`config.mk`:
```
export PLATFORM = asap7
export DESIGN_NAME = wb_arbiter_flat
export DESIGN_NICKNAME = d
export VERILOG_FILES = /design/src/rtl/wb_arbiter_if.sv /design/src/rtl/wb_arbiter.sv /design/src/flat_wrapper.sv
export SDC_FILE = /design/constraint.sdc
export NUM_CORES = 1
export LEC_CHECK = 0
export BUFFER_PORTS_ARGS = -buffer_cell BUFx2_ASAP7_75t_R
export CELL_PAD_IN_SITES_DETAIL_PLACEMENT = 1
export CELL_PAD_IN_SITES_GLOBAL_PLACEMENT = 2
export CORE_MARGIN = 1
export CORE_UTILIZATION = 38
export CORNER = WC
export DETAILED_ROUTE_END_ITERATION = 8
export MAX_ROUTING_LAYER = M5
export PLACE_DENSITY = 0.82
export SLEW_MARGIN = 20
export SYNTH_ARGS = -nofsm -noshare
export SYNTH_HDL_FRONTEND = slang
export SYNTH_SLANG_ARGS = --single-unit
```
`constraint.sdc`:
```
# times in ps, capacitances in fF
create_clock -name clk -period 860 [get_ports clk]
set_clock_uncertainty 15 [all_clocks]
set_input_delay 43 -clock clk [delete_from_list [all_inputs] [get_ports clk]]
set_output_delay 43 -clock clk [all_outputs]
set_load 0.5 [all_outputs]
```
`src/rtl/wb_arbiter_if.sv`:
```
// Writeback-stage bus: ALU/long-latency results in, scoreboard queries,
// and the registered register-file write port out.
interface wb_arbiter_if #(
  parameter int REG_ADDR_W = 5,
  parameter int REG_DATA_W = 32
);
  logic                  alu_valid_i;
  logic [REG_ADDR_W-1:0] alu_rd_i;
  logic [REG_DATA_W-1:0] alu_data_i;

  // lsu handshake: a result transfers at a rising edge where lsu_valid_i and
  // lsu_ready_o are both 1; the producer holds rd/data stable until then.
  logic                  lsu_valid_i;
  logic                  lsu_ready_o;
  logic [REG_ADDR_W-1:0] lsu_rd_i;
  logic [REG_DATA_W-1:0] lsu_data_i;

  logic                  issue_en_i;
  logic [REG_ADDR_W-1:0] issue_rd_i;
  logic [REG_ADDR_W-1:0] chk_addr1_i;
  logic [REG_ADDR_W-1:0] chk_addr2_i;
  logic                  busy1_o;
  logic                  busy2_o;
  logic                  wb_stall_o;

  logic                  w_en_o;
  logic [REG_ADDR_W-1:0] w_addr_o;
  logic [REG_DATA_W-1:0] w_data_o;

  modport master (
    output alu_valid_i, alu_rd_i, alu_data_i,
    output lsu_valid_i, lsu_rd_i, lsu_data_i,
    output issue_en_i, issue_rd_i, chk_addr1_i, chk_addr2_i,
    input  lsu_ready_o, busy1_o, busy2_o, wb_stall_o,
    input  w_en_o, w_addr_o, w_data_o
  );

  modport slave (
    input  alu_valid_i, alu_rd_i, alu_data_i,
    input  lsu_valid_i, lsu_rd_i, lsu_data_i,
    input  issue_en_i, issue_rd_i, chk_addr1_i, chk_addr2_i,
    output lsu_ready_o, busy1_o, busy2_o, wb_stall_o,
    output w_en_o, w_addr_o, w_data_o
  );
endinterface

```
`src/rtl/wb_arbiter.sv`:
```
// Writeback arbiter: ALU results win, long-latency results queue in a FIFO,
// a starvation counter forces a FIFO drain, and a pending scoreboard feeds decode.
module wb_arbiter #(
  parameter int REG_NUM      = 32,
  parameter int REG_ADDR_W   = 5,
  parameter int REG_DATA_W   = 32,
  parameter int FIFO_DEPTH   = 2,
  parameter int STARVE_LIMIT = 4
) (
  input  logic         clk,
  input  logic         rst,
  wb_arbiter_if.slave  bus
);
  localparam int PTR_W = (FIFO_DEPTH > 1) ? $clog2(FIFO_DEPTH) : 1;
  localparam int CNT_W = $clog2(FIFO_DEPTH + 1);
  localparam int STV_W = $clog2(STARVE_LIMIT + 1);
  localparam logic [CNT_W-1:0] DEPTH_C  = CNT_W'(FIFO_DEPTH);
  localparam logic [STV_W-1:0] STARVE_C = STV_W'(STARVE_LIMIT);
  localparam logic [PTR_W-1:0] LAST_C   = PTR_W'(FIFO_DEPTH - 1);

  logic [REG_ADDR_W-1:0] fifo_rd   [FIFO_DEPTH];
  logic [REG_DATA_W-1:0] fifo_data [FIFO_DEPTH];
  logic [PTR_W-1:0]      head, tail;
  logic [CNT_W-1:0]      count, count_n;
  logic [REG_NUM-1:0]    pending, pending_n;
  logic [STV_W-1:0]      starve_cnt, starve_n;
  logic                  stall_q, stall_n;
  logic                  w_en_q;
  logic [REG_ADDR_W-1:0] w_addr_q;
  logic [REG_DATA_W-1:0] w_data_q;

  logic                  fifo_empty, lsu_ready, push, pop, alu_win;
  logic [REG_ADDR_W-1:0] head_rd;
  logic [REG_DATA_W-1:0] head_data;

  function automatic logic [PTR_W-1:0] ptr_inc(input logic [PTR_W-1:0] p);
    return (p == LAST_C) ? '0 : p + 1'b1;
  endfunction

  // Ready comes from the registered count only, so a full FIFO never accepts
  // in the same cycle it pops.
  assign fifo_empty = (count == '0);
  assign lsu_ready  = !rst && (count < DEPTH_C);
  assign push       = bus.lsu_valid_i && lsu_ready;
  assign head_rd    = fifo_rd[head];
  assign head_data  = fifo_data[head];

  assign alu_win = !stall_q && bus.alu_valid_i && (bus.alu_rd_i != '0);
  assign pop     = !alu_win && !fifo_empty;
  assign count_n = count + CNT_W'(push) - CNT_W'(pop);

  always_comb begin
    pending_n = pending;
    if (pop) pending_n[head_rd] = 1'b0;
    // An issue in the same cycle as the matching pop belongs to a newer op.
    if (bus.issue_en_i) pending_n[bus.issue_rd_i] = 1'b1;
    pending_n[0] = 1'b0;
  end

  always_comb begin
    starve_n = starve_cnt;
    if (pop || fifo_empty) starve_n = '0;
    else if (alu_win)      starve_n = starve_cnt + 1'b1;
    stall_n = (starve_n == STARVE_C);
  end

  always_ff @(posedge clk or posedge rst) begin
    if (rst) begin
      head       <= '0;
      tail       <= '0;
      count      <= '0;
      pending    <= '0;
      starve_cnt <= '0;
      stall_q    <= 1'b0;
    end else begin
      if (push) tail <= ptr_inc(tail);
      if (pop)  head <= ptr_inc(head);
      count      <= count_n;
      pending    <= pending_n;
      starve_cnt <= starve_n;
      stall_q    <= stall_n;
    end
  end

  always_ff @(posedge clk) begin
    if (push) begin
      fifo_rd[tail]   <= bus.lsu_rd_i;
      fifo_data[tail] <= bus.lsu_data_i;
    end
  end

  // Entries for x0 are popped silently; address and data hold their last value.
  always_ff @(posedge clk or posedge rst) begin
    if (rst) begin
      w_en_q   <= 1'b0;
      w_addr_q <= '0;
      w_data_q <= '0;
    end else if (alu_win) begin
      w_en_q   <= 1'b1;
      w_addr_q <= bus.alu_rd_i;
      w_data_q <= bus.alu_data_i;
    end else if (pop && (head_rd != '0)) begin
      w_en_q   <= 1'b1;
      w_addr_q <= head_rd;
      w_data_q <= head_data;
    end else begin
      w_en_q   <= 1'b0;
    end
  end

  assign bus.lsu_ready_o = lsu_ready;
  assign bus.busy1_o     = pending[bus.chk_addr1_i];
  assign bus.busy2_o     = pending[bus.chk_addr2_i];
  assign bus.wb_stall_o  = stall_q;
  assign bus.w_en_o      = w_en_q;
  assign bus.w_addr_o    = w_addr_q;
  assign bus.w_data_o    = w_data_q;
endmodule

```
`src/flat_wrapper.sv`:
```
// flat-port wrapper written by rule: the top's interface ports become plain ports
module wb_arbiter_flat 
#(
  parameter int REG_NUM      = 32,
  parameter int REG_ADDR_W   = 5,
  parameter int REG_DATA_W   = 32,
  parameter int FIFO_DEPTH   = 2,
  parameter int STARVE_LIMIT = 4
)
  (clk, rst, bus_alu_valid_i, bus_alu_rd_i, bus_alu_data_i, bus_lsu_valid_i, bus_lsu_rd_i, bus_lsu_data_i, bus_issue_en_i, bus_issue_rd_i, bus_chk_addr1_i, bus_chk_addr2_i, bus_lsu_ready_o, bus_busy1_o, bus_busy2_o, bus_wb_stall_o, bus_w_en_o, bus_w_addr_o, bus_w_data_o);
  wb_arbiter_if #(.REG_ADDR_W(REG_ADDR_W), .REG_DATA_W(REG_DATA_W)) bus_i ();
  input  logic clk;
  input  logic rst;
  input wire logic [$bits(bus_i.alu_valid_i)-1:0] bus_alu_valid_i;
  input wire logic [$bits(bus_i.alu_rd_i)-1:0] bus_alu_rd_i;
  input wire logic [$bits(bus_i.alu_data_i)-1:0] bus_alu_data_i;
  input wire logic [$bits(bus_i.lsu_valid_i)-1:0] bus_lsu_valid_i;
  input wire logic [$bits(bus_i.lsu_rd_i)-1:0] bus_lsu_rd_i;
  input wire logic [$bits(bus_i.lsu_data_i)-1:0] bus_lsu_data_i;
  input wire logic [$bits(bus_i.issue_en_i)-1:0] bus_issue_en_i;
  input wire logic [$bits(bus_i.issue_rd_i)-1:0] bus_issue_rd_i;
  input wire logic [$bits(bus_i.chk_addr1_i)-1:0] bus_chk_addr1_i;
  input wire logic [$bits(bus_i.chk_addr2_i)-1:0] bus_chk_addr2_i;
  output wire logic [$bits(bus_i.lsu_ready_o)-1:0] bus_lsu_ready_o;
  output wire logic [$bits(bus_i.busy1_o)-1:0] bus_busy1_o;
  output wire logic [$bits(bus_i.busy2_o)-1:0] bus_busy2_o;
  output wire logic [$bits(bus_i.wb_stall_o)-1:0] bus_wb_stall_o;
  output wire logic [$bits(bus_i.w_en_o)-1:0] bus_w_en_o;
  output wire logic [$bits(bus_i.w_addr_o)-1:0] bus_w_addr_o;
  output wire logic [$bits(bus_i.w_data_o)-1:0] bus_w_data_o;
  assign bus_i.alu_valid_i = bus_alu_valid_i;
  assign bus_i.alu_rd_i = bus_alu_rd_i;
  assign bus_i.alu_data_i = bus_alu_data_i;
  assign bus_i.lsu_valid_i = bus_lsu_valid_i;
  assign bus_i.lsu_rd_i = bus_lsu_rd_i;
  assign bus_i.lsu_data_i = bus_lsu_data_i;
  assign bus_i.issue_en_i = bus_issue_en_i;
  assign bus_i.issue_rd_i = bus_issue_rd_i;
  assign bus_i.chk_addr1_i = bus_chk_addr1_i;
  assign bus_i.chk_addr2_i = bus_chk_addr2_i;
  assign bus_lsu_ready_o = bus_i.lsu_ready_o;
  assign bus_busy1_o = bus_i.busy1_o;
  assign bus_busy2_o = bus_i.busy2_o;
  assign bus_wb_stall_o = bus_i.wb_stall_o;
  assign bus_w_en_o = bus_i.w_en_o;
  assign bus_w_addr_o = bus_i.w_addr_o;
  assign bus_w_data_o = bus_i.w_data_o;
  wb_arbiter #(.REG_NUM(REG_NUM), .REG_ADDR_W(REG_ADDR_W), .REG_DATA_W(REG_DATA_W), .FIFO_DEPTH(FIFO_DEPTH), .STARVE_LIMIT(STARVE_LIMIT)) u_core (.clk(clk), .rst(rst), .bus(bus_i));
endmodule
```
==> Yosys cells after proc, flatten, opt, wreduce, memory -nomap -nowiden <==
Memories as Yosys holds them, arrays and structs flattened.
Cells that the tools add are included.
Widths: inputs -> output; s select.
{ "totals": {"reg_bits": 77, "input_bits": 94, "n_memories": 2, "ram_bits": 74, "out_inout_bits": 42, "word_cells": 66} }
{ "classes": {"order_cmp": 7, "bitwise_logic": 3, "muxes": 22, "eq_ne": 1, "addsub": 5, "reduce_logical": 17} }
{ "memory_table": {"columns": ["memory", "depth", "width", "rd", "rd_clocked_by_memory_dff", "write_ports", "line", "source"], "rows": [
  ["u_core.fifo_data", 2, 32, 1, 0, 1, "wb_arbiter.sv:22", "logic [REG_DATA_W-1:0] fifo_data [FIFO_DEPTH];"],
  ["u_core.fifo_rd", 2, 5, 1, 0, 1, "wb_arbiter.sv:21", "logic [REG_ADDR_W-1:0] fifo_rd [FIFO_DEPTH];"]
]} }
{ "ops": {"columns": ["op", "count"], "rows": [
  ["$mux 32", 4],
  ["$and 32x32->32", 1],
  ["$not 32->32", 1],
  ["$or 32x32->32", 1],
  ["$lt 5x6->1 const B", 4],
  ["$bmux 1 s5", 2],
  ["$demux 1 s5", 2],
  ["$ge 5x1->1 const B", 2],
  ["$mux 1", 10],
  ["$mux 5", 2],
  ["$reduce_bool 5->1", 2],
  ["$logic_and 1x1->1", 8],
  ["$mux 3", 2],
  ["$logic_not 1->1", 4],
  ["$add 3x1->3 const B", 1],
  ["$eq 3x3->1 const B", 1],
  ["$add 1x1->1 const B", 2],
  ["$add 2x1->2", 1],
  ["$logic_not 2->1", 1],
  ["$lt 2x2->1 const B", 1],
  ["$reduce_bool 2->1", 1],
  ["$sub 2x1->2", 1],
  ["$logic_or 1x1->1", 1]
]} }

==> Longest topological paths before layout <==
Gate-level depths: netlist of run 1.
An unclocked memory read counts as a cell.
{ "logic_depth": {"depth_word": 10, "ltp_mapped": 7, "ltp_nobuf": 5} }

==> Worst setup path after synthesis of run 1 <==
Ideal clock, no wire load.
{ "synth_timing": {"kind": "in2reg", "startpoint": "input port rst", "endpoint": "memory u_core.fifo_data[0][10]", "required_ps": 816.1, "path_stages": 6, "slack_ps": 95.3, "setup_time_ps": 28.9, "arrival_time_ps": 720.8, "path_buffers": 2, "cell_sequence": "INVx1 -> AND3x1 -> AND2x2 -> BUFx3 -> BUFx2 -> AO21x1"} }
{ "synth_via": {"elab_chain_cells": 5} }
{ "synth_rtl": {"columns": ["item", "line", "source"], "rows": [
  ["from (decl)", "flat_wrapper.sv:13", "input logic rst;"],
  ["$logic_not 1->1", "wb_arbiter.sv:43", "assign lsu_ready = !rst && (count < DEPTH_C);"],
  ["$logic_and 1x1->1", "wb_arbiter.sv:43", null],
  ["$logic_and 1x1->1", "wb_arbiter.sv:44", "assign push = bus.lsu_valid_i && lsu_ready;"],
  ["$mux 1", "wb_arbiter.sv:86", "if (push) begin"],
  ["$mux 1 (not written as such)", "wb_arbiter.sv:88", "fifo_data[tail] <= bus.lsu_data_i;"],
  ["to (decl)", "wb_arbiter.sv:22", null]
]} }
Every way passes these cells.

==> Worst setup path in the final report of run 1 <==
{ "layout_timing": {"startpoint": "register u_core.head", "endpoint": "register u_core.pending[2]"} }
{ "layout_via": {"elab_chain_cells": 10, "word_cells_on_any_way": 11} }
{ "layout_rtl": {"columns": ["item", "line", "source"], "rows": [
  ["from (decl)", "wb_arbiter.sv:23", "logic [PTR_W-1:0] head, tail;"],
  ["from (signal assigned)", "wb_arbiter.sv:77", "if (pop) head <= ptr_inc(head);"],
  ["$mem_v2 2x5 *", null, null],
  ["$lt 5x6->1 (not written as such) or $ge 5x1->1 (tied branches)", "wb_arbiter.sv:54", "if (pop) pending_n[head_rd] = 1'b0;"],
  ["$logic_and 1x1->1 (not written as such)", "wb_arbiter.sv:54", null],
  ["$mux 1 (not written as such)", "wb_arbiter.sv:54", null],
  ["$demux 1 s5 *", "wb_arbiter.sv:54", null],
  ["$not 32->32 (no source line) *", null, null],
  ["$and 32x32->32 (no source line) *", null, null],
  ["$mux 32 *", "wb_arbiter.sv:54", null],
  ["$or 32x32->32 (no source line)", null, null],
  ["$mux 32 *", "wb_arbiter.sv:56", "if (bus.issue_en_i) pending_n[bus.issue_rd_i] = 1'b1;"],
  ["to (signal assigned)", "wb_arbiter.sv:79", "pending <= pending_n;"],
  ["to (decl)", "wb_arbiter.sv:25", "logic [REG_NUM-1:0] pending, pending_n;"]
]} }
Every way passes the cells marked *; elsewhere a longest branch is shown, timed or not.
A chain may end at the register's enable or synchronous reset.

==> results of run 1 <==
-- area by class of cell --
cell class	instances	area, µm²
Tie cell	77	3.37
Fill cell	2181	149
Sequential cell	151	50.8
Multi-Input combinational cell	582	55.1
Inverter	78	3.46
Tap cell	128	3.73
Clock buffer	19	3.88
Clock inverter	13	1.39
Timing Repair Buffer	388	28.9
-- sequential cells by signal (all words and copies together) (netlist names) --
register,count
u_core.tail,1
u_core.bus.w_addr_o,5
u_core.starve_cnt,3
u_core.pending,31
u_core.fifo_rd,10
u_core.bus.wb_stall_o,1
u_core.bus.w_data_o,32
u_core.fifo_data,64
u_core.bus.w_en_o,1
u_core.head,1
u_core.count,2
-- per-layer routing --
metal	vias up	global-route usage [%]	share of wire, %
M7	-	-	0
M6	0	-	0
M5	0	2.88	3.9
M4	92	2.14	5.7
M3	365	21.0	52
M2	5098	21.4	39
M1	3698	-	-
-- final timing paths --
kind,to,depth (start not counted),from
max,u_core.pending[2]$_DFF_PP0_,7,u_core.head$_DFFE_PP0P_
min,u_core.bus.w_data_o[25]$_DFFE_PP0P_,6,bus_alu_data_i[25]
max reg2reg,u_core.pending[2]$_DFF_PP0_,7,u_core.head$_DFFE_PP0P_
min reg2reg,u_core.bus.wb_stall_o$_DFF_PP0_,1,u_core.starve_cnt[2]$_DFF_PP0_
max in group asynchronous,u_core.bus.w_addr_o[4]$_DFFE_PP0P_,5,rst
min in group asynchronous,u_core.bus.w_data_o[11]$_DFFE_PP0P_,5,rst
-- through the flow --
step / hold slack [ps] / util [%]
after floorplan: 38.3 / -
after global placement: 61.1 / 42.5
after detailed placement: 60.9 / 42.5
after CTS: 0.247 / 50.1
after global routing: 0.660 / 50.3
final: 6.19 / 50.3
-- power by group through the flow --
stage	combinational (mW)	clock [mW]	sequential [mW]
2_1_floorplan	0.299	0	0.354
3_3_place_gp	0.347	0	0.363
3_5_place_dp	0.350	0	0.363
4_1_cts	0.387	0.151	0.359
5_1_grt	0.414	0.157	0.365
6_report	0.391	0.150	0.359
-- cell families after synthesis --
family / after synthesis / synth area share, %
other: 1 / 0.0382
AO/OA/AOI/OAI: 296 / 25.5
AND/OR/NAND/NOR: 281 / 21.8
XOR/XNOR: 5 / 0.700
buffers and inverters: 137 / 7.59
flip-flops: 151 / 44.3
-- worst max-delay path, delay by kind of cell, from the launching register on --
kind            cells  cell delay, ps
simple gates        2             124
buf+inv             3             213
compound gates      2             120
flops               1             119
-- cells in the mapped netlist (7+ instances only) --
cell type / instances
BUFx2_ASAP7_75t_R: 33
BUFx3_ASAP7_75t_R: 13
NAND2x1_ASAP7_75t_R: 22
AND2x2_ASAP7_75t_R: 50
AO21x1_ASAP7_75t_R: 192
AO32x1_ASAP7_75t_R: 8
NOR2x1_ASAP7_75t_R: 126
DFFASRHQNx1_ASAP7_75t_R: 77
AND3x1_ASAP7_75t_R: 67
DFFHQNx1_ASAP7_75t_R: 74
AOI21x1_ASAP7_75t_R: 67
OA211x2_ASAP7_75t_R: 18
BUFx6f_ASAP7_75t_R: 7
INVx1_ASAP7_75t_R: 77
==> results by stage, run 1 <==
Finish:
- The synthesis-to-layout area growth is 31.5%.
- The final standard cell area without fillers is 151 µm².
- 0 antenna diodes ended up in the layout.
- The layout net count is 1389.
- The share of layout cells above drive strength 1 is 38.8%.
- Leaving out fill and tap cells, the most frequent cell in the layout is BUFx2_ASAP7_75t_R.
- The library cells used most frequently in the layout, excluding fill and tap cells, are BUFx2_ASAP7_75t_R (379), AO21x1_ASAP7_75t_R (192), NOR2x1_ASAP7_75t_R (126).
- Once layout is complete, the cells apart from fillers number 1436.

Worst setup path:
- The biggest cell delay along the critical path is 124 ps.
- The critical path goes through INVx2 > BUFx2 > AO32x1 > AND3x1 > NAND2x1 > AO32x1 > BUFx2.
- The endpoint type of the worst setup path is a flop.
- The internal reg-to-reg setup slack is 246 ps.
- The startpoint-to-endpoint class of the critical path is reg2reg.
- At the worst endpoint, the arrival time is 712 ps.
- The maximum fanout along the worst path is 34.
- On the critical path, the stage with the largest delay is an instance of BUFx2_ASAP7_75t_R.
- The worst setup path is launched from a flop.
- For the worst setup path, the data required time is 959 ps.

CTS:
- The number of H-tree branching levels is 4.
- The number of buffers created by CTS is 17.
- Clock-pin slew was measured on the worst setup and hold paths at 26 ps.
- Counting every sink on the clock net gives 151.
- The CTS tree is built.
- The tree is rooted in a BUFx4_ASAP7_75t_R.
- The number of gates resized after CTS is 0.
- The number of buffers inserted by post-CTS setup repair is 0.
- The source-to-sink clock delay at the later pin of the worst-skew pair is 124 ps.
- Buffers inserted to repair hold after CTS numbered 239.
- In this run the deepest clock path goes through 2 buffers.

STA:
- The smallest clock period supported by the final layout is computed as 614 ps.
- In the post-route analysis, the smallest setup slack over all paths is 246 ps.
- Setup repair after global routing left no endpoint under its margin.
- The final hold violation count is 0.
- The number of pins with negative max-slew slack in the final report is 0.
- Based on the critical path, the design can be clocked at up to 1630 MHz.
- The worst-margin pin slew is 243 ps.
- The normalized max-slew margin is 24.0%.
- The share of the cycle needed by the critical path after routing is 71.4%.
- Adding up every negative setup slack in the final design gives 0 ps.
- Setup violations remaining at the end of the flow were counted as 0.

Placement:
- At the end of routability-driven placement, the weighted congestion stood at 0.605.
- The detailed placer's ending HPWL is 1.89 mm.
- The count of input and output buffers is 135.
- At the placement stage, the worst setup path has a slack of 279 ps.
- Once placement completed, the tool counted placed cells totaling 1162.
- The total cell area at the placement stage is 127 µm².

Synthesis:
- The synthesized netlist contains 29 unique library cells.
- For this run, the number of Yosys warnings is 1.
- The mapped netlist covers 115 µm².
- Counting flops with an async set or reset pin after synthesis yields a share of 51.0%.
- In the post-synthesis netlist, the biggest area contributors are DFFASRHQNx1_ASAP7_75t_R (25%), DFFHQNx1_ASAP7_75t_R (19%), AO21x1_ASAP7_75t_R (15%).
- Summed over its instances, the top area cell type makes up 25.5% of the synthesized netlist area.
- The synthesized area per cell is 0.132 µm².
- Among all flip-flop cells after synthesis, the most frequent one is DFFASRHQNx1_ASAP7_75t_R.
- The largest area contributor in the synthesized netlist is DFFASRHQNx1_ASAP7_75t_R.
- The synthesized netlist cell count is 871.
- The part of the Yosys area used for sequential elements is 44.3%.
- The post-synthesis register bit count is 151.

Routing:
- The number of DRC markers after the initial detailed-route iteration is 233.
- In the final routing, the length of wire on M2 measures 1.15 mm.
- The vias per cell is 6.44.
- The routed wirelength normalized by instance count is 2.07 µm.
- Across all layers, the routed design uses 9253 vias.
- The routed wire length on M3 is 1.54 mm.
- The detail route stage leaves a number of antenna-violating nets equal to 0.
- The residual DRC count is 0.
- After detailed routing, the total wire length is 2.97 mm.
- The M4 wire length is 170 µm.
- The detailed-router iteration count before antenna repair is 4.

Power and ir drop:
- The net switching power is 0.306 mW.
- The share of total power dissipated in the clock network is 16.6%.
- The power consumption is 0.900 mW.
- Dividing total power by cell area gives a power density of 5980 mW/mm².
- The static leakage is 1530 nW.
- Registers are responsible for 39.9% of the overall power.
- Of the total power, the share spent switching nets is 34.0%.
- The internal power summed over all cells is 0.593 mW.
- Of the total power, combinational logic draws 43.5%.
- The worst-case vdd ir drop is 1670 µV.

Outcome:
- The flow ran to the end, and the final reports show no timing, DRC or antenna violations.

Die:
- The initial utilization of the core area, before any placement, comes to 38.2%.
- The horizontal die dimension is 19.4 µm.
- The site row count is 64.
- In this run the standard cell core region covers 300 µm².
- The die covers 375 µm².
- The die is 19.4 µm tall.
- During I/O placement, the number of pins put on the boundary was 136.

Flow run:
- The count of max-cap constraint violations is 0.

Global routing:
- The number of global-route vias before repair is 9316.
- Global routing used 12.8% of the available tracks.
- The first global-routing pass estimated 4.64 mm of wire.
- The pin count of the biggest net entering global routing is 75.
- The aggregate global routing overflow is 0.

Hold path:
- The path class of the tightest hold or removal check is in2reg.
Note: power is estimated with default switching activity, not from simulation.
==> inputs of run 2 (changes only) <==
Settings changed: CORE_UTILIZATION 38 to 34, PLACE_DENSITY 0.82 to 0.78.
Clock period 860 ps to 490 ps, I/O delays scaled along.
==> run 2 against run 1 <==
  * The run now ends with setup timing unresolved
  * First-iteration DRC count is 16% higher
  * Combinational power grew 84%
  * Critical path depth decreased by 1
  * Total power is 83% higher
  * Critical endpoint is now bus_busy2_o
  * Largest cell class unchanged
  * Wire length grew 4.6%
  * Sequential share of layout area fell by 2.0 points
  * Setup slack worse by 260 ps
  * Register-to-register slack got worse by 220 ps
  * Die area is 11% higher
  * Clock power up 100%
  * Clock-buffer cell count increased by 5
  * Flip-flop and latch count stayed put
==> results by stage, run 2 (synthesis gave the netlist of run 1 again) <==
Routing:
- Wires add up to 3.11 mm.
- The routed wirelength normalized by instance count is 2.00 µm.
- The number of DRC markers after the initial detailed-route iteration is 271.
- After detailed routing, the number of remaining DRC violations is 0.
- The pre-antenna-repair detailed-routing pass consisted of 4 iterations.
- Dividing the detail-routed via count by the number of cells gives 6.24.
- The detail route stage leaves a number of antenna-violating nets equal to 0.
- The routed layout has 9686 vias.

Global routing:
- Global routing used 11.6% of the available tracks.
- For this run the aggregate overflow at the end of global routing stands at 0.
- The number of global-route vias before repair is 9427.
- The first global-routing pass estimated 4.72 mm of wire.
- The pin count of the biggest net entering global routing is 78.

Die:
- The site row count is 67.
- The die is 20.4 µm wide.
- The full die area is 414 µm².
- For this configuration, the core starts out at a cell density of 34.6%.
- 136 I/O pins were placed.
- The core region is 331 µm².
- The die height is 20.4 µm.

Worst setup path:
- The endpoint type of the worst setup path is a primary output.
- On the worst path, the slowest cell contributes a delay of 106 ps.
- The worst endpoint data arrival time is 468 ps.
- The startpoint class of the critical path is a flop.
- The slowest stage cell on the critical path is DFFASRHQNx1_ASAP7_75t_R.
- The startpoint-to-endpoint class of the critical path is reg2out.
- The critical path goes through NOR2x1 > AO21x1 > AO222x2 > OR4x1 > AND4x1 > BUFx3.
- The worst path required time is 451 ps.
- Along the worst path, the maximum fanout reaches 3.

Placement:
- In this run, placement finished with an instance count of 1183.
- The count of input and output buffers is 135.
- The final estimated routing congestion in global placement is 0.632.
- The wire-length estimate of the detail-placed layout is 1.96 mm.

CTS:
- Counting the buffers created by CTS gives 17.
- The CTS tree is built.
- The post-CTS clock slew at the launch and capture registers of the worst setup and hold paths is 25 ps.
- The number of H-tree branching levels is 4.
- The clock passes through at most 2 buffers.
- The clock net sink count is 151.
- The clock root buffer is BUFx4_ASAP7_75t_R.
- The clock reaches the later pin of the worst-skew pair after 125 ps.

Outcome:
- The final reports fail on setup timing.
- The flow ran to the end, but the final reports show violations.

STA:
- The worst-margin pin slew is 191 ps.
- In this run the tightest slew margin relative to its limit is 40.2%.
- Derived from the worst setup path, the maximum achievable clock frequency is 1970 MHz.
- The number of pins with negative max-slew slack in the final report is 0.
- The total setup violations reported at the end of the flow is 2.
- The final hold violation count was 0.
- In the finished design, the share of the clock period the worst path needs comes to 104%.
- In the post-route analysis, the smallest setup slack over all paths is -18.0 ps.
- The worst path in the final design needs a cycle of 508 ps, including I/O delays and setup.
- Setup repair after global routing could not meet its margin everywhere.
- The post-route worst hold slack is 6.55 ps.

Finish:
- The layout has 2401 filler cells.
- The share of layout cells above drive strength 1 is 43.6%.
- The library cells used most frequently in the layout, excluding fill and tap cells, are BUFx2_ASAP7_75t_R (480), AO21x1_ASAP7_75t_R (192), NOR2x1_ASAP7_75t_R (126).
- The synthesis-to-layout area growth is 39.9%.
- The register bank with the most flops is u_core.fifo_data.
- The number of flip-flops in the largest register is 64.
- The finished layout holds 1552 standard cells, fillers aside.
- Leaving out fill and tap cells, the most frequent cell in the layout is BUFx2_ASAP7_75t_R.
- The layout net count is 1499.
- The number of antenna diodes in the final layout is 0.

Power and ir drop:
- Across the VDD grid, the largest voltage drop is 2990 µV.
- The analysis attributes to cell leakage a power of 1690 nW.
- Power spread over the standard cell area amounts to 10300 mW/mm².

Hold path:
- The worst hold path belongs to the class in2reg.

Flow run:
- The tool flagged a number of max-cap violations equal to 0.
## run 2: changes by cell type in the layout (fill, tap and decap cells not counted), sizes merged
cell / delta
BUF: +115
INV: -6
CKINVDC: +1
## run 2: per-stage QoR
stage / area (µm²) / utilization (%) / total power, mW / worst slack (ps) / setup TNS (ps)
after detailed placement: 129 / 39.0 / 1.26 / -10.5 / -203
final: 160 / 48.4 / 1.65 / -18.0 / -32.0
after CTS: 154 / 46.5 / 1.63 / -25.3 / -44.5
after floorplan: 118 / - / 1.14 / 38.6 / 0
after global routing: 160 / 48.4 / 1.71 / -36.3 / -70.0
after global placement: 129 / 39.0 / 1.26 / -0.518 / -0.592
## run 2: final timing paths
path / from / end / slack, ps / cells after the start
setup / recovery: u_core.pending[9]$_DFF_PP0_ / bus_busy2_o / -18 / 6
hold / removal: bus_issue_rd_i[1] / u_core.pending[10]$_DFF_PP0_ / 7 / 4
setup reg to reg: u_core.head$_DFFE_PP0P_ / u_core.bus.w_data_o[24]$_DFFE_PP0P_ / 24 / 6
hold reg to reg: u_core.starve_cnt[2]$_DFF_PP0_ / u_core.bus.wb_stall_o$_DFF_PP0_ / 80 / 1
max in group asynchronous: rst / u_core.bus.w_data_o[0]$_DFFE_PP0P_ / 383 / 5
min in group asynchronous: rst / u_core.pending[10]$_DFF_PP0_ / 12 / 5
## run 2: layout make-up
cell class | count | area [µm²] | share of cell area [%]
clock buffer | 24 | 5.25 | 3.28
clock inverter | 8 | 1.22 | 0.764
inverter | 78 | 3.46 | 2.16
multi-input combinational | 582 | 55.1 | 34.4
sequential | 151 | 50.8 | 31.7
tap | 134 | 3.91 | 2.44
tie | 77 | 3.37 | 2.10
timing repair buffer | 498 | 37.2 | 23.2
## run 2: timing repair
| item | 4_1_cts | 5_1_grt |
|---|---|---|
| gates resized for setup | 2 | 1 |
| pin swaps | 15 | 10 |
| endpoints found under the hold margin | 226 | 133 |
| setup buffers | 8 | 4 |
| endpoints found under the setup margin | 27 | 3 |
| hold buffers | 245 | 80 |
## run 2: critical path: cells and delay by family (launching register included)
family,cells,cell delay (ps)
and+or+nand+nor,3,107
buffers and inverters,1,26
AOI/OAI and AO/OA,2,104
DFF,1,106
## run 2: report_power, final
part | internal [mW] | leakage [nW] | switching, mW
Sequential | 0.521 | 429 | 0.104
Clock | 0.185 | 123 | 0.121
Combinational | 0.395 | 1140 | 0.323
## run 2: per-layer routing
metal | wire length (µm) | up-vias | global-route usage (%)
M7 | 0 | - | -
M6 | 0 | 0 | -
M5 | 95 | 0 | 2.42
M4 | 146 | 92 | 1.70
M3 | 1640 | 335 | 19.3
M2 | 1220 | 5341 | 19.6
M1 | - | 3918 | -
==> inputs of run 3 (changes only) <==
Clock period 490 ps to 410 ps, I/O delays scaled along.
==> run 3 against run 2 <==
  * The run still ends with setup timing unresolved
  * Core utilization increased by 1.8 points
  * Largest power group unchanged
  * Critical endpoint is now bus_busy1_o
  * Hold slack got worse by 0.20 ps
  * Cell area increased by 3.7%
  * Setup slack got worse by 77 ps
  * Flip-flop and latch count unchanged
  * Die area unchanged
  * Total power increased by 25%
  * Combinational power increased by 36%
  * Clock-buffer cell count decreased by 3
  * Clock power increased by 12%
  * Register-to-register slack got worse by 53 ps
  * Global-route usage increased by 0.53 points
==> results by stage, run 3 (synthesis gave the netlist of run 1 again) <==
Routing:
- For this block, the via count after detailed routing is 10100.
- In this run the remaining antenna-violating nets after routing total 0.
- The detailed-router iteration count before antenna repair is 3.
- The number of DRC markers after the initial detailed-route iteration is 206.
- The routed wire length on M3 is 1.67 mm.
- Dividing the detail-routed wire length by the instance count gives 2.03 µm.
- The final routed wirelength across all metal layers is 3.22 mm.
- The M2 wire length is 1.27 mm.
- The vias per cell is 6.37.
- The M4 wire length is 190 µm.
- The residual DRC count is 0.

STA:
- After layout, the worst setup slack is -94.7 ps.
- The final hold violation count is 0.
- The worst path in the final design needs a cycle of 505 ps, including I/O delays and setup.
- The total setup violations reported at the end of the flow is 39.
- The fmax is 1980 MHz.
- Hold timing on the final database bottoms out at a slack of 6.35 ps.
- The normalized max-slew margin is 33.2%.
- Setup repair after global routing could not meet its margin everywhere.
- The share of the cycle needed by the critical path after routing is 123%.
- The number of pins with negative max-slew slack in the final report is 0.
- At the pin with the least slew margin, the transition time is 214 ps.
- The aggregate negative setup slack is -897 ps.

Worst setup path:
- Data on the critical path is required at its endpoint by 375 ps.
- The startpoint of the worst-slack reg-to-reg timing path is u_core.head$_DFFE_PP0P_.
- The most critical setup path has its startpoint at u_core.pending[17]$_DFF_PP0_.
- The end point of the critical path is bus_busy1_o.
- The endpoint identified for the worst register-to-register timing path is u_core.bus.w_addr_o[3]$_DFFE_PP0P_.
- The worst endpoint data arrival time is 469 ps.
- The number of cells on the worst reg-to-reg path is 8.
- The worst setup path is launched from a flop.
- The startpoint-to-endpoint class of the critical path is reg2out.
- Of all nets on the critical path, the largest fanout is 3.
- For flop-to-flop paths, the worst setup slack is -29 ps.
- The endpoint type of the worst setup path is a primary output.

Hold path:
- The type of the tightest min-delay check is in2reg.
- The worst hold path begins at bus_alu_data_i[0].

Placement:
- The count of buffers added on input and output ports is 135.
- The total cell area at the placement stage is 131 µm².
- The HPWL after detailed placement is 2.03 mm.
- Routability-driven placement finished with a final weighted congestion of 0.617.

CTS:
- TritonCTS built the clock tree.
- The clock net sink count is 151.
- For the worst-skew pair, the clock arrives at the later sink with an insertion delay of 126 ps.
- The number of buffers created by CTS is 17.
- After clock tree synthesis, the clock-pin slew on the worst setup and hold paths is 24 ps.
- The number of H-tree branching levels is 4.
- The number of buffers on the longest clock path is 2.
- The clock root buffer is BUFx4_ASAP7_75t_R.

Global routing:
- Entering global routing, the biggest net connects 45 pins.
- The first global-routing pass estimated 4.93 mm of wire.
- The number of global-route vias before repair is 9816.
- Global routing used 12.1% of the available tracks across all layers.
- The aggregate global routing overflow is 0.

Finish:
- The multi-input combinational cells in the finished layout cover a total of 56.0 µm².
- The register bank with the most flops is u_core.fifo_data.
- The filler cells instantiated in the layout total 2409.
- Once layout is done, the placed cells without fillers occupy 166 µm².
- The layout net count is 1535.
- Leaving out fill and tap cells, the most frequent cells in the layout are BUFx2_ASAP7_75t_R (485), AO21x1_ASAP7_75t_R (191), NOR2x1_ASAP7_75t_R (125).
- The most common cell after layout, fill and taps aside is BUFx2_ASAP7_75t_R.
- The synthesis-to-layout area growth is 45.1%.
- The share of layout cells above drive strength 1 is 45.7%.
- The number of flip-flops in the largest register is 64.
- The number of inserted diodes is 0.
- The register area is 50.8 µm².
- The utilization after layout is 50.2%.

Die:
- For this design the top-level I/O count stands at 136.
- The horizontal die dimension is 20.4 µm.
- The floorplan step defined a core boundary enclosing 331 µm².
- The full die area is 414 µm².
- The die height is 20.4 µm.
- In this run the core area contains 67 standard-cell rows.
- The initial standard-cell utilization of the core is 34.6%.

Outcome:
- The flow ran to the end, but the final reports show violations.
- The final reports fail on setup timing.

Power and ir drop:
- For this design the static power due to leakage is 1810 nW.
- The worst-case IR drop observed on VDD is 3560 µV.
- The design draws 2.07 mW.
- The cell area power density is 12400 mW/mm².

Flow run:
- The count of max-cap constraint violations is 0.
## run 3: changes by cell type in the layout (fill, tap and decap cells not counted), moves of 5 or more
cell / change
BUFx6f_ASAP7_75t_R: +14
AND3x1_ASAP7_75t_R: -7
BUFx12f_ASAP7_75t_R: +7
AND3x4_ASAP7_75t_R: +5
BUFx2_ASAP7_75t_R: +5
BUFx3_ASAP7_75t_R: +5
## run 3: cell type report
class                           instances  share of cell area, %
Clock inverter                         11                   1.10
Tie cell                               77                   2.03
Tap cell                              134                   2.35
Timing Repair Buffer                  534                   25.5
Inverter                               78                   2.11
Sequential cell                       151                   30.5
Clock buffer                           21                   2.66
Multi-Input combinational cell        582                   33.7
## run 3: how the worst min path moves through the flow
stage / cells past startpoint / endpoint
after floorplan: 2 / u_core.bus.w_addr_o[1]$_DFFE_PP0P_
after global placement: 2 / u_core.fifo_data[0][21]$_DFFE_PP_
after detailed placement: 2 / u_core.fifo_data[1][31]$_DFFE_PP_
after CTS: 4 / u_core.bus.w_data_o[25]$_DFFE_PP0P_
after global routing: 5 / u_core.pending[3]$_DFF_PP0_
final: 7 / u_core.bus.w_data_o[0]$_DFFE_PP0P_
## run 3: worst max-delay path: stages (launching register included)
cell and delay [ps]:
DFFASRHQNx1_ASAP7_75t_R 107, NOR2x1_ASAP7_75t_R 30, AO21x1_ASAP7_75t_R 39, AO222x2_ASAP7_75t_R 64, OR4x1_ASAP7_75t_R 53, AND4x1_ASAP7_75t_R 27, BUFx3_ASAP7_75t_R 25
## run 3: metrics by stage
step,std cells,worst slack [ps]
4_1_cts,1530,-97.7
5_1_grt,1588,-112
3_5_place_dp,1209,-20.5
3_3_place_gp,1209,-12.6
6_report,1588,-94.7
2_1_floorplan,947,-6.71
## run 3: routing by layer
metal | share of wire, % | up-vias | global-route usage [%]
M1 | - | 3990 | -
M2 | 39 | 5615 | 20.6
M3 | 52 | 426 | 20.1
M4 | 5.9 | 89 | 2.26
M5 | 3.1 | 0 | 2.06
M6 | 0 | 0 | -
M7 | 0 | - | -
## run 3: what timing repair did
item,in CTS,in global routing
gates cloned,8,1
pin swaps,29,19
resized for setup,43,25
setup buffers,27,4
endpoints found under the setup margin,65,77
hold buffers,257,57
hold endpoints to repair,182,85
## run 3: power by group
group | switching (mW) | internal [mW] | leakage [nW]
registers | 0.122 | 0.623 | 429
logic | 0.419 | 0.556 | 1270
clock network | 0.152 | 0.192 | 113
